This run uses the ASAP7 PDK with modified .lib files. The gates' delay, capacitance and power values were changed, so the results differ from those of the original ASAP7. The other PDK files (.lef, .gds, wire RC) are unchanged.

File: src/rtl/param_select_sorter_if.sv
// param_select_sorter_if: host word port and sort handshake of param_select_sorter.
// Ports: start/desc/wr/addr/datain from host; dataout/ready/done (and swaps when SORT_STATS_EN) from sorter.
// master = host side, slave = sorter side.
interface param_select_sorter_if #(
  parameter int WIDTH = 8,
  parameter int DEPTH = 8
);
  localparam int AW = $clog2(DEPTH);
  logic start;
  logic desc;
  logic wr;
  logic [AW-1:0] addr;
  logic [WIDTH-1:0] datain;
  logic [WIDTH-1:0] dataout;
  logic ready;
  logic done;
`ifdef SORT_STATS_EN
  logic [AW-1:0] swaps;
`endif
  modport master (
    output start, desc, wr, addr, datain,
`ifdef SORT_STATS_EN
    input swaps,
`endif
    input dataout, ready, done
  );
  modport slave (
    input start, desc, wr, addr, datain,
`ifdef SORT_STATS_EN
    output swaps,
`endif
    output dataout, ready, done
  );
endinterface

File: src/rtl/param_select_sorter.sv
// param_select_sorter: in-place selection sort of a DEPTH x WIDTH register file, ascending or descending.
// Ports: clk, nrst (async active-low), bus (param_select_sorter_if.slave: host word port + start/ready/done).
// Optional macro SORT_STATS_EN adds the swaps counter output.
module param_select_sorter #(
  parameter int WIDTH = 8,
  parameter int DEPTH = 8
) (
  input logic clk,
  input logic nrst,
  param_select_sorter_if.slave bus
);
  localparam int AW = $clog2(DEPTH);
  localparam logic [AW-1:0] LAST = AW'(DEPTH - 1);
  typedef enum logic [2:0] {IDLE, OUTER, SCAN, SWAP_A, SWAP_B, FINISH} state_t;
  state_t state;
  logic [WIDTH-1:0] mem [DEPTH];
  logic [AW-1:0] i, j, min_idx, nidx, wa;
  logic [WIDTH-1:0] min_val, wd;
  logic desc_q, better, we;
  // One shared write port: host write when idle, otherwise the two halves of a swap.
  always_comb begin
    better = desc_q ? mem[j] > min_val : mem[j] < min_val;
    nidx = better ? j : min_idx;
    we = (state == IDLE && !bus.start && bus.wr) || state == SWAP_A || state == SWAP_B;
    wa = state == IDLE ? bus.addr : state == SWAP_A ? min_idx : i;
    wd = state == IDLE ? bus.datain : state == SWAP_A ? mem[i] : min_val;
  end
  // Memory is deliberately not reset so a reset mid-sort leaves the partial order in place.
  always_ff @(posedge clk)
    if (nrst && we) mem[wa] <= wd;
  always_ff @(posedge clk or negedge nrst) begin
    if (!nrst) begin
      state <= IDLE;
      i <= '0;
      j <= '0;
      min_idx <= '0;
      min_val <= '0;
      desc_q <= 1'b0;
      bus.ready <= 1'b1;
      bus.done <= 1'b0;
      bus.dataout <= '0;
`ifdef SORT_STATS_EN
      bus.swaps <= '0;
`endif
    end else begin
      bus.done <= 1'b0;
      case (state)
        IDLE:
          if (bus.start) begin
            desc_q <= bus.desc;
            i <= '0;
            bus.ready <= 1'b0;
            state <= OUTER;
`ifdef SORT_STATS_EN
            bus.swaps <= '0;
`endif
          end else if (!bus.wr) bus.dataout <= mem[bus.addr];
        OUTER:
          if (i == LAST) begin
            bus.done <= 1'b1;
            state <= FINISH;
          end else begin
            min_idx <= i;
            min_val <= mem[i];
            j <= i + 1'b1;
            state <= SCAN;
          end
        SCAN: begin
          // nidx already folds in this cycle's candidate, so the swap decision sees the last entry too.
          min_idx <= nidx;
          if (better) min_val <= mem[j];
          if (j == LAST) begin
            if (nidx != i) state <= SWAP_A;
            else begin
              i <= i + 1'b1;
              state <= OUTER;
            end
          end else j <= j + 1'b1;
        end
        SWAP_A: state <= SWAP_B;
        SWAP_B: begin
          i <= i + 1'b1;
          state <= OUTER;
`ifdef SORT_STATS_EN
          bus.swaps <= bus.swaps + 1'b1;
`endif
        end
        FINISH: begin
          bus.ready <= 1'b1;
          state <= IDLE;
        end
        default: state <= IDLE;
      endcase
    end
  end
endmodule

File: src/flat_wrapper.sv
// flat-port wrapper written by rule: the top's interface ports become plain ports
module param_select_sorter_flat 
#(
  parameter int WIDTH = 8,
  parameter int DEPTH = 8
)
  (clk, nrst, bus_start, bus_desc, bus_wr, bus_addr, bus_datain, bus_dataout, bus_ready, bus_done);
  param_select_sorter_if #(.WIDTH(WIDTH), .DEPTH(DEPTH)) bus_i ();
  input logic clk;
  input logic nrst;
  input wire logic [$bits(bus_i.start)-1:0] bus_start;
  input wire logic [$bits(bus_i.desc)-1:0] bus_desc;
  input wire logic [$bits(bus_i.wr)-1:0] bus_wr;
  input wire logic [$bits(bus_i.addr)-1:0] bus_addr;
  input wire logic [$bits(bus_i.datain)-1:0] bus_datain;
  output wire logic [$bits(bus_i.dataout)-1:0] bus_dataout;
  output wire logic [$bits(bus_i.ready)-1:0] bus_ready;
  output wire logic [$bits(bus_i.done)-1:0] bus_done;
  assign bus_i.start = bus_start;
  assign bus_i.desc = bus_desc;
  assign bus_i.wr = bus_wr;
  assign bus_i.addr = bus_addr;
  assign bus_i.datain = bus_datain;
  assign bus_dataout = bus_i.dataout;
  assign bus_ready = bus_i.ready;
  assign bus_done = bus_i.done;
  param_select_sorter #(.WIDTH(WIDTH), .DEPTH(DEPTH)) u_core (.clk(clk), .nrst(nrst), .bus(bus_i));
endmodule
File: config.mk
export PLATFORM = asap7
export DESIGN_NAME = param_select_sorter_flat
export DESIGN_NICKNAME = d
export VERILOG_FILES = /design/src/rtl/param_select_sorter_if.sv /design/src/rtl/param_select_sorter.sv /design/src/flat_wrapper.sv
export SDC_FILE = /design/constraint.sdc
export NUM_CORES = 1
export LEC_CHECK = 0
export BUFFER_PORTS_ARGS = -buffer_cell BUFx2_ASAP7_75t_R
export CAP_MARGIN = 20
export CORE_MARGIN = 1
export CORE_UTILIZATION = 30
export CORNER = WC
export CTS_CLUSTER_SIZE = 25
export DETAILED_ROUTE_END_ITERATION = 7
export PLACE_DENSITY_LB_ADDON = 0.25
export SLEW_MARGIN = 40
export SYNTH_ARGS = -nofsm -noshare
export SYNTH_HDL_FRONTEND = slang
export SYNTH_SLANG_ARGS = --single-unit
export WC_NLDM_LIB_FILES = /design/modified/asap7sc7p5t_AO_RVT_SS_nldm_211120.lib /design/modified/asap7sc7p5t_INVBUF_RVT_SS_nldm_220122.lib /design/modified/asap7sc7p5t_OA_RVT_SS_nldm_211120.lib /design/modified/asap7sc7p5t_SIMPLE_RVT_SS_nldm_211120.lib /design/modified/asap7sc7p5t_SEQ_RVT_SS_nldm_220123.lib
File: constraint.sdc
# times in ps, capacitances in fF
create_clock -name clk -period 1067 [get_ports clk]
set_input_delay 53.35 -clock clk [delete_from_list [all_inputs] [get_ports clk]]
set_output_delay 53.35 -clock clk [all_outputs]
set_load 5 [all_outputs]
File: asap7_excerpts/config.mk
# Some lines of asap7/config.mk
# The design's config.mk overrides what is set with ?=.
export DONT_USE_CELLS          = *x1p*_ASAP7* *xp*_ASAP7*
export DONT_USE_CELLS          += SDF* ICG*
export MIN_ROUTING_LAYER       ?= M2
export MIN_CLK_ROUTING_LAYER   ?= M4
export MAX_ROUTING_LAYER       ?= M7
File: asap7_excerpts/tech.lef
# Some lines of asap7/lef/asap7_tech_1x_201209.lef
LAYER M1
  TYPE ROUTING ;
  DIRECTION VERTICAL ;
  PITCH 0.036 ;
  WIDTH 0.018 ;
END M1
LAYER M2
  TYPE ROUTING ;
  DIRECTION HORIZONTAL ;
  WIDTH 0.018 ;
  PITCH 0.045 0.036 ;
END M2
LAYER M3
  TYPE ROUTING ;
  DIRECTION VERTICAL ;
  PITCH 0.036 ;
  WIDTH 0.018 ;
END M3
LAYER M4
  TYPE ROUTING ;
  DIRECTION HORIZONTAL ;
  PITCH 0.048 ;
  WIDTH 0.024 ;
END M4
LAYER M5
  TYPE ROUTING ;
  DIRECTION VERTICAL ;
  PITCH 0.048 ;
  WIDTH 0.024 ;
END M5
LAYER M6
  TYPE ROUTING ;
  DIRECTION HORIZONTAL ;
  PITCH 0.064 ;
  WIDTH 0.032 ;
END M6
LAYER M7
  TYPE ROUTING ;
  DIRECTION VERTICAL ;
  PITCH 0.064 ;
  WIDTH 0.032 ;
  TYPE ROUTING ;
  DIRECTION VERTICAL ;
END M7
# Some lines of asap7/lef/asap7sc7p5t_28_R_1x_220121a.lef
SITE asap7sc7p5t
  CLASS CORE ;
  SIZE 0.054 BY 0.270 ;
END asap7sc7p5t
File: asap7_excerpts/setRC.tcl
# Some lines of asap7/setRC.tcl
# kohm/um and fF/um, for estimates until the routed wires are extracted.
set_layer_rc -layer M2 -resistance 4.62311E-02 -capacitance 1.84542E-01
set_layer_rc -layer M3 -resistance 3.63251E-02 -capacitance 1.53955E-01
set_layer_rc -layer M4 -resistance 2.03083E-02 -capacitance 1.89434E-01
set_layer_rc -layer M5 -resistance 1.93005E-02 -capacitance 1.71593E-01
set_layer_rc -layer M6 -resistance 1.18619E-02 -capacitance 1.76146E-01
set_layer_rc -layer M7 -resistance 1.25311E-02 -capacitance 1.47030E-01
set_wire_rc -signal -resistance 3.23151E-02 -capacitance 1.73323E-01
set_wire_rc -clock -resistance 5.13971E-02 -capacitance 1.44549E-01
File: asap7_excerpts/modified/cells.lib
/* modified .lib (not the original values) */
/* An excerpt, not the whole library; the values are the modified ones that the flow read. It holds,
   for a selection of cell families, the type with the most instances after synthesis of run 1. Some
   cells of the worst setup path after synthesis of run 1 are included. Some of that path's arcs
   have their delay table, with only the index points near the path's slews and loads. Of an arc's
   conditions, only those that set its delay on the path are kept. Further tables are examples, with
   their first few index points only. All files have the units and conditions of the first.
   Everything else is left out. */
/* /design/modified/asap7sc7p5t_AO_RVT_SS_nldm_211120.lib (modified) */
library (asap7sc7p5t_AO_RVT_SS_nldm_211120) {
  delay_model : table_lookup;
  capacitive_load_unit (1,ff);
  leakage_power_unit : "1pW";
  time_unit : "1ps";
  voltage_unit : "1V";
  input_threshold_pct_fall : 50;
  input_threshold_pct_rise : 50;
  nom_voltage : 0.63;
  output_threshold_pct_fall : 50;
  output_threshold_pct_rise : 50;
  slew_lower_threshold_pct_fall : 10;
  slew_lower_threshold_pct_rise : 10;
  slew_upper_threshold_pct_fall : 90;
  slew_upper_threshold_pct_rise : 90;
  lu_table_template (delay_template_7x7_x1) {
    variable_1 : input_net_transition;
    variable_2 : total_output_net_capacitance;
  }
  cell (AO21x1_ASAP7_75t_R) {
    area : 0.08748;
    leakage_power () {
      value : 1260.5;
    }
    pin (Y) {
      direction : output;
      function : "(A1 * A2) + (B)";
      max_capacitance : 46.08;
    }
    pin (A1) {
      direction : input;
      capacitance : 0.44762;
    }
    pin (A2) {
      direction : input;
      capacitance : 0.459579;
    }
    pin (B) {
      direction : input;
      capacitance : 0.460353;
    }
  }
  cell (AO33x2_ASAP7_75t_R) {
    area : 0.1458;
    pin (Y) {
      direction : output;
      function : "(A1 * A2 * A3) + (B1 * B2 * B3)";
      max_capacitance : 92.16;
      timing () {
        related_pin : "B2";
        timing_sense : positive_unate;
        timing_type : combinational;
        when : "(A1 * A2 * !A3 * B1 * B3)";
        cell_fall (delay_template_7x7_x1) {
          index_1 ("20, 40");
          index_2 ("1.44, 2.88");
          values ( \
            "52.4367, 57.8918", \
            "57.3072, 62.7637" \
          );
        }
      }
    }
    pin (A1) {
      direction : input;
      capacitance : 0.397727;
    }
    pin (A2) {
      direction : input;
      capacitance : 0.343714;
    }
    pin (A3) {
      direction : input;
      capacitance : 0.373034;
    }
    pin (B1) {
      direction : input;
      capacitance : 0.42643;
    }
    pin (B2) {
      direction : input;
      capacitance : 0.376183;
    }
    pin (B3) {
      direction : input;
      capacitance : 0.394226;
    }
  }
}
/* /design/modified/asap7sc7p5t_INVBUF_RVT_SS_nldm_220122.lib (modified) */
library (asap7sc7p5t_INVBUF_RVT_SS_nldm_211120) {
  lu_table_template (delay_template_7x7_x1) {
    variable_1 : input_net_transition;
    variable_2 : total_output_net_capacitance;
  }
  cell (BUFx12f_ASAP7_75t_R) {
    area : 0.26244;
    pin (Y) {
      direction : output;
      function : "A";
      max_capacitance : 368.64;
      timing () {
        related_pin : "A";
        timing_sense : positive_unate;
        timing_type : combinational;
        cell_fall (delay_template_7x7_x1) {
          index_1 ("10, 20, 40, 80");
          index_2 ("5.76, 11.52");
          values ( \
            "21.9288, 24.9133", \
            "24.991, 27.9845", \
            "30.8785, 33.9407", \
            "39.446, 42.6725" \
          );
        }
      }
    }
    pin (A) {
      direction : input;
      capacitance : 2.02348;
    }
  }
  cell (BUFx2_ASAP7_75t_R) {
    area : 0.0729;
    leakage_power () {
      value : 1848.18;
    }
    pin (Y) {
      direction : output;
      function : "A";
      max_capacitance : 92.16;
    }
    pin (A) {
      direction : input;
      capacitance : 0.471045;
    }
  }
  cell (INVx1_ASAP7_75t_R) {
    area : 0.04374;
    leakage_power () {
      value : 1060.74;
    }
    pin (Y) {
      direction : output;
      function : "!A";
      max_capacitance : 46.08;
      timing () {
        related_pin : "A";
        timing_sense : negative_unate;
        timing_type : combinational;
        cell_rise (delay_template_7x7_x1) {
          index_1 ("5, 10, 20");
          index_2 ("0.72, 1.44");
          values ( \
            "6.16034, 9.06645", \
            "7.25741, 10.1836", \
            "9.4302, 12.4179" \
          );
        }
      }
    }
    pin (A) {
      direction : input;
      capacitance : 0.509314;
    }
  }
}
/* /design/modified/asap7sc7p5t_OA_RVT_SS_nldm_211120.lib (modified) */
library (asap7sc7p5t_OA_RVT_SS_nldm_211120) {
  lu_table_template (delay_template_7x7_x1) {
    variable_1 : input_net_transition;
    variable_2 : total_output_net_capacitance;
  }
  power_lut_template (power_template_7x7_x1) {
    variable_1 : input_transition_time;
    variable_2 : total_output_net_capacitance;
  }
  cell (OA211x2_ASAP7_75t_R) {
    area : 0.11664;
    leakage_power () {
      value : 2222.27;
    }
    pin (Y) {
      direction : output;
      function : "(A1 * B * C) + (A2 * B * C)";
      max_capacitance : 92.16;
      timing () {
        related_pin : "A1";
        timing_sense : positive_unate;
        timing_type : combinational;
        cell_fall (delay_template_7x7_x1) {
          index_1 ("10, 20");
          index_2 ("1.44, 2.88, 5.76");
          values ( \
            "32.4772, 36.445, 42.7528", \
            "33.947, 37.9104, 44.175" \
          );
        }
      }
      internal_power () {
        related_pin : "C";
        when : "(!A1 * A2 * B)";
        rise_power (power_template_7x7_x1) {
          index_1 ("5, 10");
          index_2 ("1.44, 2.88, 5.76");
          values ( \
            "0.147088, 0.150943, 0.156423", \
            "0.146397, 0.150262, 0.155794" \
          );
        }
      }
    }
    pin (A1) {
      direction : input;
      capacitance : 0.493245;
    }
    pin (A2) {
      direction : input;
      capacitance : 0.524729;
    }
    pin (B) {
      direction : input;
      capacitance : 0.397787;
    }
    pin (C) {
      direction : input;
      capacitance : 0.40892;
    }
  }
}
/* /design/modified/asap7sc7p5t_SIMPLE_RVT_SS_nldm_211120.lib (modified) */
library (asap7sc7p5t_SIMPLE_RVT_SS_nldm_211120) {
  lu_table_template (delay_template_7x7_x1) {
    variable_1 : input_net_transition;
    variable_2 : total_output_net_capacitance;
  }
  power_lut_template (power_template_7x7_x1) {
    variable_1 : input_transition_time;
    variable_2 : total_output_net_capacitance;
  }
  cell (AND2x2_ASAP7_75t_R) {
    area : 0.08748;
    leakage_power () {
      value : 3410.27;
    }
    pin (Y) {
      direction : output;
      function : "(A * B)";
      max_capacitance : 92.16;
      timing () {
        related_pin : "A";
        timing_sense : positive_unate;
        timing_type : combinational;
        cell_rise (delay_template_7x7_x1) {
          index_1 ("5, 10, 20");
          index_2 ("1.44, 2.88");
          values ( \
            "16.7156, 20.0673", \
            "17.558, 20.908", \
            "19.1054, 22.445" \
          );
        }
      }
    }
    pin (A) {
      direction : input;
      capacitance : 0.420646;
    }
    pin (B) {
      direction : input;
      capacitance : 0.460965;
    }
  }
  cell (MAJx2_ASAP7_75t_R) {
    area : 0.13122;
    leakage_power () {
      value : 1964.17;
    }
    pin (Y) {
      direction : output;
      function : "(A * B) + (A * C) + (B * C)";
      max_capacitance : 92.16;
      timing () {
        related_pin : "A";
        timing_sense : positive_unate;
        timing_type : combinational;
        cell_rise (delay_template_7x7_x1) {
          index_1 ("5, 10, 20");
          index_2 ("1.44, 2.88, 5.76");
          values ( \
            "21.8799, 25.9437, 32.9809", \
            "22.9324, 26.9849, 34.0307", \
            "25.1384, 29.182, 36.2144" \
          );
        }
      }
    }
    pin (A) {
      direction : input;
      capacitance : 0.489174;
    }
    pin (B) {
      direction : input;
      capacitance : 0.920682;
    }
    pin (C) {
      direction : input;
      capacitance : 0.776706;
    }
  }
  cell (NAND2x1_ASAP7_75t_R) {
    area : 0.08748;
    leakage_power () {
      value : 1172.88;
    }
    pin (Y) {
      direction : output;
      function : "(!A) + (!B)";
      max_capacitance : 46.08;
      timing () {
        related_pin : "A";
        timing_sense : negative_unate;
        timing_type : combinational;
        cell_rise (delay_template_7x7_x1) {
          index_1 ("5, 10, 20");
          index_2 ("0.72, 1.44, 2.88");
          values ( \
            "10.2654, 13.5204, 19.8933", \
            "11.393, 14.676, 21.0753", \
            "13.8191, 17.0821, 23.4817" \
          );
        }
      }
      internal_power () {
        related_pin : "B";
        rise_power (power_template_7x7_x1) {
          index_1 ("5, 10");
          index_2 ("0.72, 1.44");
          values ( \
            "0.153286, 0.15808", \
            "0.14699, 0.152994" \
          );
        }
      }
    }
    pin (A) {
      direction : input;
      capacitance : 1.01739;
    }
    pin (B) {
      direction : input;
      capacitance : 1.01689;
    }
  }
  cell (NOR2x1_ASAP7_75t_R) {
    area : 0.08748;
    leakage_power () {
      value : 1082.02;
    }
    pin (Y) {
      direction : output;
      function : "(!A * !B)";
      max_capacitance : 46.08;
      timing () {
        related_pin : "A";
        timing_sense : negative_unate;
        timing_type : combinational;
        cell_rise (delay_template_7x7_x1) {
          index_1 ("5, 10, 20");
          index_2 ("0.72, 1.44");
          values ( \
            "9.62184, 12.8304", \
            "10.748, 13.9804", \
            "12.6975, 15.954" \
          );
        }
      }
    }
    pin (A) {
      direction : input;
      capacitance : 0.968411;
    }
    pin (B) {
      direction : input;
      capacitance : 0.984324;
    }
  }
  cell (OR3x1_ASAP7_75t_R) {
    area : 0.08748;
    leakage_power () {
      value : 1189.72;
    }
    pin (Y) {
      direction : output;
      function : "(A) + (B) + (C)";
      max_capacitance : 46.08;
    }
    pin (A) {
      direction : input;
      capacitance : 0.483278;
    }
    pin (B) {
      direction : input;
      capacitance : 0.449595;
    }
    pin (C) {
      direction : input;
      capacitance : 0.450053;
    }
  }
  cell (OR4x1_ASAP7_75t_R) {
    area : 0.10206;
    pin (Y) {
      direction : output;
      function : "(A) + (B) + (C) + (D)";
      max_capacitance : 46.08;
      timing () {
        related_pin : "D";
        timing_sense : positive_unate;
        timing_type : combinational;
        cell_fall (delay_template_7x7_x1) {
          index_1 ("5, 10");
          index_2 ("1.44, 2.88, 5.76");
          values ( \
            "56.8605, 65.9805, 81.0144", \
            "57.7978, 66.8862, 81.9374" \
          );
        }
      }
    }
    pin (A) {
      direction : input;
      capacitance : 0.487509;
    }
    pin (B) {
      direction : input;
      capacitance : 0.448694;
    }
    pin (C) {
      direction : input;
      capacitance : 0.445151;
    }
    pin (D) {
      direction : input;
      capacitance : 0.461952;
    }
  }
  cell (TIEHIx1_ASAP7_75t_R) {
    area : 0.04374;
    leakage_power () {
      value : 0.947957;
    }
    pin (H) {
      direction : output;
      function : "1";
    }
  }
  cell (XOR2x2_ASAP7_75t_R) {
    area : 0.16038;
    leakage_power () {
      value : 2699.05;
    }
    pin (Y) {
      direction : output;
      function : "(A * !B) + (!A * B)";
      max_capacitance : 92.16;
      timing () {
        related_pin : "A";
        timing_sense : positive_unate;
        timing_type : combinational;
        when : "!B";
        cell_rise (delay_template_7x7_x1) {
          index_1 ("5, 10, 20");
          index_2 ("1.44, 2.88");
          values ( \
            "20.4099, 24.1823", \
            "21.3098, 25.0742", \
            "22.8601, 26.6244" \
          );
        }
      }
    }
    pin (A) {
      direction : input;
      capacitance : 1.03365;
    }
    pin (B) {
      direction : input;
      capacitance : 1.09941;
    }
  }
}
/* /design/modified/asap7sc7p5t_SEQ_RVT_SS_nldm_220123.lib (modified) */
library (asap7sc7p5t_SEQ_RVT_SS_nldm_220123) {
  lu_table_template (delay_template_7x7) {
    variable_1 : input_net_transition;
    variable_2 : total_output_net_capacitance;
  }
  power_lut_template (passive_power_template_7x1) {
    variable_1 : input_transition_time;
  }
  cell (DFFASRHQNx1_ASAP7_75t_R) {
    area : 0.37908;
    pin (QN) {
      direction : output;
      function : "IQN";
      max_capacitance : 46.08;
      timing () {
        related_pin : "CLK";
        timing_sense : non_unate;
        timing_type : rising_edge;
        cell_fall (delay_template_7x7) {
          index_1 ("5, 10, 20");
          index_2 ("0.72, 1.44, 2.88, 5.76");
          values ( \
            "57.8486, 64.5828, 74.8037, 89.5997", \
            "59.1677, 65.9172, 76.14, 90.9259", \
            "61.8329, 68.5654, 78.7918, 93.5842" \
          );
        }
      }
    }
    pin (CLK) {
      direction : input;
      capacitance : 0.377564;
    }
    pin (D) {
      direction : input;
      capacitance : 0.459196;
    }
    pin (RESETN) {
      direction : input;
      capacitance : 0.612502;
    }
    pin (SETN) {
      direction : input;
      capacitance : 0.892977;
    }
    ff (IQN,IQNN) {
      clear : "!SETN";
      clocked_on : "CLK";
      next_state : "!D";
      preset : "!RESETN";
    }
  }
  cell (DFFHQNx1_ASAP7_75t_R) {
    area : 0.2916;
    leakage_power () {
      value : 2487.11;
    }
    pin (QN) {
      direction : output;
      function : "IQN";
      max_capacitance : 46.08;
    }
    pin (CLK) {
      direction : input;
      capacitance : 0.388575;
      internal_power () {
        when : "(!D * !QN)";
        fall_power (passive_power_template_7x1) {
          index_1 ("5, 10, 20");
          values ( \
            "0.767213, 0.763638, 0.756673" \
          );
        }
      }
    }
    pin (D) {
      direction : input;
      capacitance : 0.456512;
    }
    ff (IQN,IQNN) {
      clocked_on : "CLK";
      next_state : "!D";
    }
  }
}
# results with the modified .lib
[Word-level counts from Yosys, hierarchy flattened]
Memories as Yosys holds them, arrays and structs flattened. A register that Yosys moved wholly into a read port is not among the register bits.
Index checks and enable logic that the tools add are counted.
Word-level totals
  flip-flop bits (word level): 23
  bits in latches: 0
  bits in writable memories: 64
  ROM bits: 0
  memories: 1
Operators by class
  add/subtract/negate cells: 2
  multiply operators: 0
  div/mod/pow operators: 0
  $lt $le $gt $ge: 2
  equal/unequal tests: 14
  shift-type cells: 0
  muxes and demuxes: 29
  bitwise gates (word level): 2
  reduce and logical (&&, ||, !) cells: 19
Memories
  u_core.mem: depth 8, width 8, rd ports 3, clocked after Yosys merged registers in 1, wr ports 1, RTL line param_select_sorter.sv:16  | logic [WIDTH-1:0] mem [DEPTH];
Operators with widths (count)
  3-bit 2-to-1 mux: 12
  8-bit 2-to-1 mux: 4
  8-bit case mux with 2 select lines: 1
  3-bit case mux with 5 select lines: 1
  3-bit == test, second input constant: 4
  3-bit case mux with 2 select lines: 2
  3-bit case mux with 3 select lines: 1
  3-bit AND reduction: 3
  8-bit > comparator: 1
  8-bit < comparator: 1
  2-bit != test, second input constant: 4
  2-bit AND reduction: 4
  3-bit by 1-bit adder with 3-bit output, second input constant: 2
  3-bit by 2-bit == test with 1-bit output, second input constant: 2
  1-bit 2-to-1 mux: 6
  2-bit by 1-bit != test with 1-bit output, second input constant: 2
  4-bit AND reduction: 1
  2-bit nonzero test: 2
  3-bit by 1-bit == test with 1-bit output, second input constant: 1
  1-bit logical AND: 3
  3-bit logical NOT: 1
  3-bit != test: 1
  3-bit nonzero test: 1
  1-bit logical NOT: 2
  other kinds (4): 6

[Logic depth before layout (Yosys ltp)]
Gate-level depths: netlist of run 1.
  depth in word-level cells: 8
  mapped depth: 15
  depth with buffers taken out: 12

[Worst setup path after synthesis of run 1]
Ideal clock, no wire load.
  kind: register -> register
  start: register u_core.j[0]
  end: register u_core.i[1]
  arrival: 590.5 ps
  data required time: 1059.5 ps
  slack: 468.9 ps
  stages on the path, launching flop included: 15
  path buffers: 3
  clock period less this slack: 598.1 ps
  path through: DFFASRHQNx1 -> BUFx12f -> BUFx12f -> OA211x2 -> OR3x1 -> AO33x2 -> AO21x1 -> AO32x1 -> AO221x1 -> OA21x2 -> OA21x2 -> OR4x1 -> OR5x1 -> AO32x1 -> BUFx3
Between the ends
  longest elaborated chain between the ends: 7
  elaborated cells on any way between the ends: 10
  classes of those cells: order compare (2); eq/ne (4); mux (2); reduce/logical (1); memory (1)
RTL lines
  start: declaration: RTL line param_select_sorter.sv:17  | logic [AW-1:0] i, j, min_idx, nidx, wa;
  start signal: assignment: RTL line param_select_sorter.sv:65  | j <= i + 1'b1;
  start signal: assignment: RTL line param_select_sorter.sv:78  | end else j <= j + 1'b1;
  memory read 8 x 8 bit
  8-bit < comparator / 8-bit > comparator (equally long branches): RTL line param_select_sorter.sv:22  | better = desc_q ? mem[j] > min_val : mem[j] < min_val;
  1-bit 2-to-1 mux: RTL line param_select_sorter.sv:22
  3-bit 2-to-1 mux: RTL line param_select_sorter.sv:23  | nidx = better ? j : min_idx;
  3-bit != test: RTL line param_select_sorter.sv:73  | if (nidx != i) state <= SWAP_A;
  2-bit != test (no source line)
  4-bit AND reduction (no source line) *
  end signal: assignment: RTL line param_select_sorter.sv:75  | i <= i + 1'b1;
  end signal: assignment: RTL line param_select_sorter.sv:82  | i <= i + 1'b1;
  end: declaration: RTL line param_select_sorter.sv:17
Mark *: on every way between the ends. The rest lies on a longest branch, timed or not.
A chain may end at the register's enable or synchronous reset.

[Final worst setup path of run 1]
  start: register u_core.j[1]
  end: register u_core.i[1]
The elaborated chain is that of the path after synthesis.

[Use of the excerpt's cells after synthesis of run 1]
Instances and area
  NAND2x1: count 170, area of all instances 14.872 um^2
  OA211x2: count 88, area of all instances 10.264 um^2
  INVx1: count 76, area of all instances 3.324 um^2
  BUFx2: count 66, area of all instances 4.811 um^2
  DFFHQNx1: count 64, area of all instances 18.662 um^2
  AO21x1: count 51, area of all instances 4.461 um^2
  OR3x1: count 46, area of all instances 4.024 um^2
  NOR2x1: count 34, area of all instances 2.974 um^2
  DFFASRHQNx1: count 31, area of all instances 11.751 um^2
  AND2x2: count 16, area of all instances 1.400 um^2
  XOR2x2: count 5, area of all instances 0.802 um^2
  OR4x1: count 5, area of all instances 0.510 um^2
  BUFx12f: count 2, area of all instances 0.525 um^2
  AO33x2: count 1, area of all instances 0.146 um^2
  MAJx2: count 1, area of all instances 0.131 um^2
  TIEHIx1: count 1, area of all instances 0.044 um^2
  types not in the excerpt (20): count 176, area of all instances 19.173 um^2
  all cells: count 833, area of all instances 97.876 um^2

[Slew, load and delay along the worst setup path after synthesis of run 1]
Ideal clock, no wire load.
Launch
  kind: register -> register
  launch clock arrival: 0.0 ps
Arcs
  DFFASRHQNx1: timing arc CLK to QN, edge in and out rise to fall, slew at the input 0.0 ps, fanout 2, load capacitance 2.57 fF, cell delay 71.3 ps, output arrival 71.3 ps
  BUFx12f: timing arc A to Y, edge in and out fall to fall, slew at the input 40.9 ps, fanout 10, load capacitance 10.24 fF, cell delay 33.5 ps, output arrival 104.7 ps
  BUFx12f: timing arc A to Y, edge in and out fall to fall, slew at the input 15.0 ps, fanout 10, load capacitance 8.35 fF, cell delay 24.8 ps, output arrival 129.5 ps
  OA211x2: timing arc A1 to Y, edge in and out fall to fall, slew at the input 13.0 ps, fanout 1, load capacitance 0.45 fF, cell delay 30.2 ps, output arrival 159.7 ps
  OR3x1: timing arc B to Y, edge in and out fall to fall, slew at the input 12.7 ps, fanout 3, load capacitance 1.86 fF, cell delay 47.0 ps, output arrival 206.7 ps
  AO33x2: timing arc B2 to Y, edge in and out fall to fall, slew at the input 27.1 ps, fanout 2, load capacitance 1.28 fF, cell delay 53.6 ps, output arrival 260.3 ps
  AO21x1: timing arc A2 to Y, edge in and out fall to fall, slew at the input 19.9 ps, fanout 1, load capacitance 0.32 fF, cell delay 25.0 ps, output arrival 285.3 ps
  AO32x1: timing arc B2 to Y, edge in and out fall to fall, slew at the input 9.6 ps, fanout 2, load capacitance 1.29 fF, cell delay 40.2 ps, output arrival 325.5 ps
  AO221x1: timing arc B2 to Y, edge in and out fall to fall, slew at the input 20.1 ps, fanout 1, load capacitance 0.57 fF, cell delay 36.9 ps, output arrival 362.4 ps
  OA21x2: timing arc B to Y, edge in and out fall to fall, slew at the input 14.8 ps, fanout 7, load capacitance 4.92 fF, cell delay 25.0 ps, output arrival 387.3 ps
  OA21x2: timing arc B to Y, edge in and out fall to fall, slew at the input 22.6 ps, fanout 1, load capacitance 0.46 fF, cell delay 18.3 ps, output arrival 405.7 ps
  OR4x1: timing arc D to Y, edge in and out fall to fall, slew at the input 8.5 ps, fanout 5, load capacitance 2.90 fF, cell delay 66.7 ps, output arrival 472.4 ps
  OR5x1: timing arc B to Y, edge in and out fall to fall, slew at the input 39.9 ps, fanout 1, load capacitance 0.33 fF, cell delay 59.3 ps, output arrival 531.7 ps
  AO32x1: timing arc A2 to Y, edge in and out fall to fall, slew at the input 19.6 ps, fanout 1, load capacitance 0.55 fF, cell delay 36.8 ps, output arrival 568.5 ps
  BUFx3: timing arc A to Y, edge in and out fall to fall, slew at the input 14.1 ps, fanout 1, load capacitance 0.45 fF, cell delay 22.0 ps, output arrival 590.5 ps
End of the path
  arrival: 590.5 ps
  data required time: 1059.5 ps
  slack: 468.9 ps

# results with the modified .lib
==> out/results.tsv, run 1 <==
stage	metric	value	unit
sta	rsz0062_at_grt	no	
cts	cts_buffers	9	
sta	final_hold_viol_count	0	
hold_path	holdPathStages	3	
grt	grt_pass1_vias	6231	
cts	cts_num_sinks	95	
grt	grt_busiest_layer	M2	
cells_and_area	final_layout_size_suffix_gt1_frac	0.333	
cells_and_area	nNetsFinal	871	
detailed_routing	routed_wl	2520	um
synthesis	ys_warn_count	1	
synthesis	syn-cell-area	97.9	sq um
cts	post_cts_resized	0	
sta	worstMarginPinSlew	160	ps
detailed_routing	drtPass1Iterations	4	
worst_setup_path	criticalPathCategory	reg2reg	
run	max-cap-violations	0	
floorplan	die_area	402	sq um
hold_path	min-delay-start	bus_start	
worst_setup_path	ff2ff_path_depth	12	
worst_setup_path	worstPathRequired	1146	ps
detailed_routing	drcViolationCount	0	
power	p_leak	1050	nW
synthesis	synth_cell_type_count	36	
placed_design	postPlaceCellArea	101	sq um
cells_and_area	mostFrequentLayoutCell	NAND2x1	
synthesis	ys_ff_latch	95	
cells_and_area	fin_util	0.323	
power	peakVddDrop	1.72	mV
cells_and_area	layout_common_cells	NAND2x1, OA211x2, OA21x2	
sta	period_minus_slack	659	ps
placed_design	dp_hpwl	1740	um
placed_design	globalplace.congestion	0.565	
grt	grt_overflow_total	0	
placed_design	numPortBuffers	25	
detailed_routing	num_vias	7476	
sta	whs	6.20	ps
worst_setup_path	cp-start-kind	flop	
grt	grtUsagem3	0.153	
sta	slew_headroom	0.499	
floorplan	fp.dieW	20.1	um
placed_design	preCtsSetupSlack	415	ps
outcome	status	completed	
floorplan	rows	66	
detailed_routing	drtIter0Drc	162	
grt	grt.total_usage	0.0744	
hold_path	hold_end	u_core.bus.ready$_DFFE_PN1P_	
sta	setup_viol	0	
sta	skew	7.57	ps
power	powerDensity	7280	mW/mm^2
floorplan	io_pins	26	
cts	cts_tree	done	
sta	setup-tns-final	0	ps
sta	setup_ws	408	ps
grt	grt_max_degree	57	
worst_setup_path	worstPathMaxFanout	14	
worst_setup_path	arrival	738	ps
cts	clock_path_buffers	2	
cts	cts_setup_buffers	0	
cells_and_area	insertedDiodeCount	0	
synthesis	avgSynthCellArea	0.117	sq um
cts	clk_pin_slew_worst_paths	38	ps
worst_setup_path	r2r_start	u_core.j[1]$_DFFE_PN0P_	
cts	htree_num_levels	3	
sta	timing.fmax	1520	MHz
floorplan	die_h	20.1	um
detailed_routing	ant_nets	0	
cells_and_area	stdcell_area	104	sq um
sta	fin_crit_sh	0.618	
cells_and_area	final.fill_count	1582	
floorplan	start_util	0.305	
synthesis	seq_area_frac_synth	0.311	
floorplan	core	321	sq um
cts	clk_latency	83	ps
cts	cts-root-buf	BUFx4	
synthesis	synth_cells	833	
detailed_routing	viasPerCell	7.54	
grt	grt_use_m2	0.179	
worst_setup_path	crit_path_end_kind	flop	
sta	slew_violations	0	
worst_setup_path	regToRegSetupSlack	408	ps
cts	cts_hold_buf	2	
detailed_routing	wl_per_cell	2.54	um
cells_and_area	syn_to_final_growth	6.17	%
grt	grt_pass1_wl	3680	um
hold_path	hold_class	in2reg	
worst_setup_path	reg2reg_to	u_core.i[1]$_DFFE_PN0P_	
grt	m4_usage	0.0145	
[synth_stat cells]
library cell / count / area share
AND2x2: 16 / 0.014
AND3x1: 13 / 0.012
AND4x1: 1 / 0.0010
AND5x1: 1 / 0.0012
AO21x1: 51 / 0.046
AO221x1: 9 / 0.013
AO22x1: 1 / 0.0013
AO31x2: 1 / 0.0024
AO32x1: 5 / 0.0060
AO33x2: 1 / 0.0015
AOI21x1: 24 / 0.029
AOI22x1: 2 / 0.0030
BUFx12f: 2 / 0.0054
BUFx2: 66 / 0.049
BUFx3: 4 / 0.0036
BUFx4f: 1 / 0.0012
BUFx6f: 1 / 0.0015
DFFASRHQNx1: 31 / 0.12
DFFHQNx1: 64 / 0.19
INVx1: 76 / 0.034
INVx2: 2 / 0.0012
MAJx2: 1 / 0.0013
NAND2x1: 170 / 0.15
NAND3x1: 2 / 0.0033
NOR2x1: 34 / 0.030
OA211x2: 88 / 0.10
OA21x2: 86 / 0.090
OA22x2: 3 / 0.0045
OAI21x1: 7 / 0.0083
OR2x2: 9 / 0.0080
OR3x1: 46 / 0.041
OR4x1: 5 / 0.0052
OR5x1: 1 / 0.0012
TIEHIx1: 1 / 0.00045
XNOR2x2: 3 / 0.0049
XOR2x2: 5 / 0.0082
[worst max-delay path: stages (launching register included)]
cell	delay, ps
DFFASRHQNx1	111
BUFx3	60
OA211x2	43
OR3x1	53
AO33x2	60
AO21x1	26
AO32x1	43
AO221x1	38
OA21x2	26
OA21x2	20
OR4x1	70
OR5x1	62
AO32x1	39
[layer usage]
metal  wire, um  vias up
M1            -     2846
M4          154       35
M2         1070     4264
M5           41        0
M3         1250      331
M6            0        0
M7            0        -
[through the flow]
step	instances	power, W
floorplan	863	0.000671
CTS	987	0.000750
global placement	958	0.000703
finish	992	0.000757
detailed placement	969	0.000707
global route	992	0.000780
[cells by family (layout without fill, tap and decap cells)]
family          Yosys count  in the layout  share of synthesized area
compound gates          278            278                      0.309
xor+xnor                  8              8                     0.0131
fa+ha+maj                 1              1                    0.00134
buf+inv                 152            149                     0.0959
flops                    95             95                      0.311
other cells               1             31                   0.000447
simple gates            298            298                      0.269
[worst max-delay path by stage]
stage	from	to	slack, ps	cells after the start
after floorplan	u_core.j[0]$_DFFE_PN0P_	u_core.i[1]$_DFFE_PN0P_	469	14
after global placement	u_core.j[1]$_DFFE_PN0P_	u_core.i[1]$_DFFE_PN0P_	424	12
after detailed placement	u_core.j[1]$_DFFE_PN0P_	u_core.i[1]$_DFFE_PN0P_	415	12
after CTS	u_core.j[1]$_DFFE_PN0P_	u_core.i[1]$_DFFE_PN0P_	411	12
after global routing	u_core.j[1]$_DFFE_PN0P_	u_core.i[1]$_DFFE_PN0P_	393	12
final	u_core.j[1]$_DFFE_PN0P_	u_core.i[1]$_DFFE_PN0P_	408	12
[report_power, final]
group / total, W / switching [W] / internal (W) / leakage [nW]
Combinational: 0.000431 / 0.000197 / 0.000233 / 799
Clock: 0.0000466 / 0.0000277 / 0.0000188 / 28.8
Sequential: 0.000279 / 0.0000444 / 0.000234 / 227
[flip-flops by register name, summed over array words and instances (netlist names), 3 cells and up]
name / count
u_core.bus.dataout: 8
u_core.state: 3
u_core.i: 3
u_core.min_val: 8
u_core.j: 3
u_core.mem: 64
u_core.min_idx: 3
[final cells by class]
type                    count  area (sq um)  share of cell area
inverters                  78          3.44              0.0331
tie cells                  31          1.36              0.0130
repair buffers             55          5.23              0.0504
flip-flops and latches     95          30.4               0.293
well taps                 132          3.85              0.0370
clock buffers              11          1.17              0.0112
clock inverters             5         0.423             0.00407
multi-input cells         585          58.0               0.558
(Power assumes the default switching activity.)
==> run 2: changes to the inputs <==
Clock period 1067 ps to 630 ps, I/O delays scaled along.
# results with the modified .lib
==> out/results.tsv, run 2 (synthesis results as in run 1) <==
stage	metric	value	unit
floorplan	die_area	402	sq um
cts	post_cts_resized	0	
sta	worstMarginPinSlew	168	ps
cells_and_area	nNetsFinal	878	
power	swShare	0.352	
worst_setup_path	cp-start-kind	flop	
sta	period_minus_slack	599	ps
cts	cts-root-buf	BUFx4	
sta	rsz0062_at_grt	no	
sta	setup_viol	0	
power	p_sw	0.000455	W
power	peakVddDrop	2.39	mV
cts	cts_buffers	9	
outcome	status	completed	
grt	grt.total_usage	0.0742	
cells_and_area	insertedDiodeCount	0	
sta	slew_headroom	0.476	
detailed_routing	drtPass1Iterations	4	
cells_and_area	largest_registers	u_core.mem x64, u_core.bus.dataout x8, u_core.min_val x8	
floorplan	start_util	0.305	
floorplan	die_h	20.1	um
placed_design	globalplace.congestion	0.582	
sta	slew_violations	0	
run	max-cap-violations	0	
cts	clock_path_buffers	2	
detailed_routing	viasPerCell	7.53	
grt	grt_pass1_vias	6214	
cells_and_area	top_register	u_core.mem	
detailed_routing	drtIter0Drc	171	
hold_path	hold_class	in2reg	
worst_setup_path	startpoint	u_core.j[1]$_DFFE_PN0P_	
cts	clk_pin_slew_worst_paths	37	ps
worst_setup_path	arrival	677	ps
floorplan	fp.dieW	20.1	um
detailed_routing	wl_per_cell	2.52	um
sta	fin_crit_sh	0.951	
placed_design	dp_hpwl	1750	um
grt	grt_overflow_total	0	
detailed_routing	routed_wl	2510	um
cts	cts_tree	done	
sta	timing.fmax	1670	MHz
sta	setup-tns-final	0	ps
cts	htree_num_levels	3	
detailed_routing	ant_nets	0	
power	p_leak	1080	nW
detailed_routing	drcViolationCount	0	
worst_setup_path	cpPeakStageDelay	99	ps
floorplan	rows	66	
sta	whs	6.74	ps
worst_setup_path	cp_slowest_cell	DFFASRHQNx1	
cells_and_area	layout_common_cells	NAND2x1, OA211x2, OA21x2	
power	powerDensity	12300	mW/mm^2
sta	skew	6.44	ps
cts	cts_hold_buf	5	
worst_setup_path	crit_path_end_kind	flop	
grt	grt_max_degree	65	
cells_and_area	largest_register_ffs	64	
sta	final_hold_viol_count	0	
cells_and_area	final_layout_size_suffix_gt1_frac	0.338	
detailed_routing	num_vias	7526	
worst_setup_path	critical_path.cell_chain	INVx2 > OA211x2 > OR3x1 > AO33x2 > AO21x1 > AO32x1 > AO221x1 > OA21x2 > OA21x2 > OR4x1 > OR5x1 > AO32x1	
worst_setup_path	worstPathRequired	708	ps
worst_setup_path	path_buf_inv	1	
cts	clk_latency	82	ps
placed_design	numPortBuffers	25	
cells_and_area	mostFrequentLayoutCell	NAND2x1	
hold_path	min-delay-start	bus_start	
floorplan	core	321	sq um
cts	cts_setup_buffers	0	
power	comb_power_share	0.575	
power	clkPwrFrac	0.062	
cells_and_area	syn_to_final_growth	7.37	%
worst_setup_path	critical-path-top-delay-family	compound AO/OA/AOI/OAI gates	
cells_and_area	final.fill_count	1556	
floorplan	io_pins	26	
worst_setup_path	worstPathMaxFanout	11	
grt	grt_pass1_wl	3660	um
power	p_seq_frac	0.363	
worst_setup_path	criticalPathCategory	reg2reg	
worst_setup_path	r2r_start	u_core.j[1]$_DFFE_PN0P_	
power	internal-power	0.000836	W
cts	cts_num_sinks	95	
## run 2: cell types whose count changed in the layout (fill, tap and decap cells not counted)
cell,delta
INVx6,+1
BUFx4f,-5
BUFx3,+5
BUFx6f,+2
BUFx2,+1
BUFx12f,+2
BUFx16f,+1
## run 2: final timing paths
kind	to	slack (ps)	cells after the start
min in group asynchronous	u_core.bus.done$_DFF_PN0_	8	3
hold reg to reg	u_core.bus.dataout[4]$_DFFE_PN0P_	58	1
max in group asynchronous	u_core.bus.ready$_DFFE_PN1P_	567	3
setup / recovery	u_core.i[1]$_DFFE_PN0P_	31	12
hold / removal	u_core.bus.ready$_DFFE_PN1P_	7	4
setup reg to reg	u_core.i[1]$_DFFE_PN0P_	31	12
## run 2: area by class of cell
type / instances / area [sq um] / area share
multi-input combinational: 585 / 58.0 / 0.552
sequential: 95 / 30.4 / 0.289
timing repair buffer: 62 / 6.37 / 0.0606
tap: 132 / 3.85 / 0.0366
inverter: 78 / 3.44 / 0.0327
tie: 31 / 1.36 / 0.0129
clock buffer: 10 / 1.09 / 0.0104
clock inverter: 6 / 0.539 / 0.00513
## run 2: through the flow
step                cells  total power (W)  setup slack [ps]  utilization  area, sq um
floorplan             863          0.00114              31.9            -         99.2
global placement      970          0.00120              39.5        0.315          101
detailed placement    973          0.00121              40.2        0.317          102
CTS                   994          0.00128              35.3        0.323          104
global route          999          0.00133              19.6        0.327          105
finish                999          0.00129              31.0        0.327          105
## run 2: per-layer routing
layer  routed length, um  GRT usage  vias to the layer above
M1                     -          -                     2860
M2                  1070      0.179                     4305
M3                  1210      0.146                      328
M4                   189     0.0193                       33
M5                    42     0.0150                        0
M6                     0          0                        0
M7                     0          0                        -
## run 2: worst min-delay path: stages
cell,delay [ps]
BUFx2,16
BUFx2,27
AO21x1,24
AOI21x1,10
## run 2: power by group through the flow
stage	logic, W	clock network, W	registers [W]
after floorplan	0.000672	0	0.000464
after global placement	0.000725	0	0.000479
after detailed placement	0.000728	0	0.000478
after CTS	0.000732	0.0000816	0.000469
after global routing	0.000775	0.0000856	0.000474
final	0.000743	0.0000803	0.000469
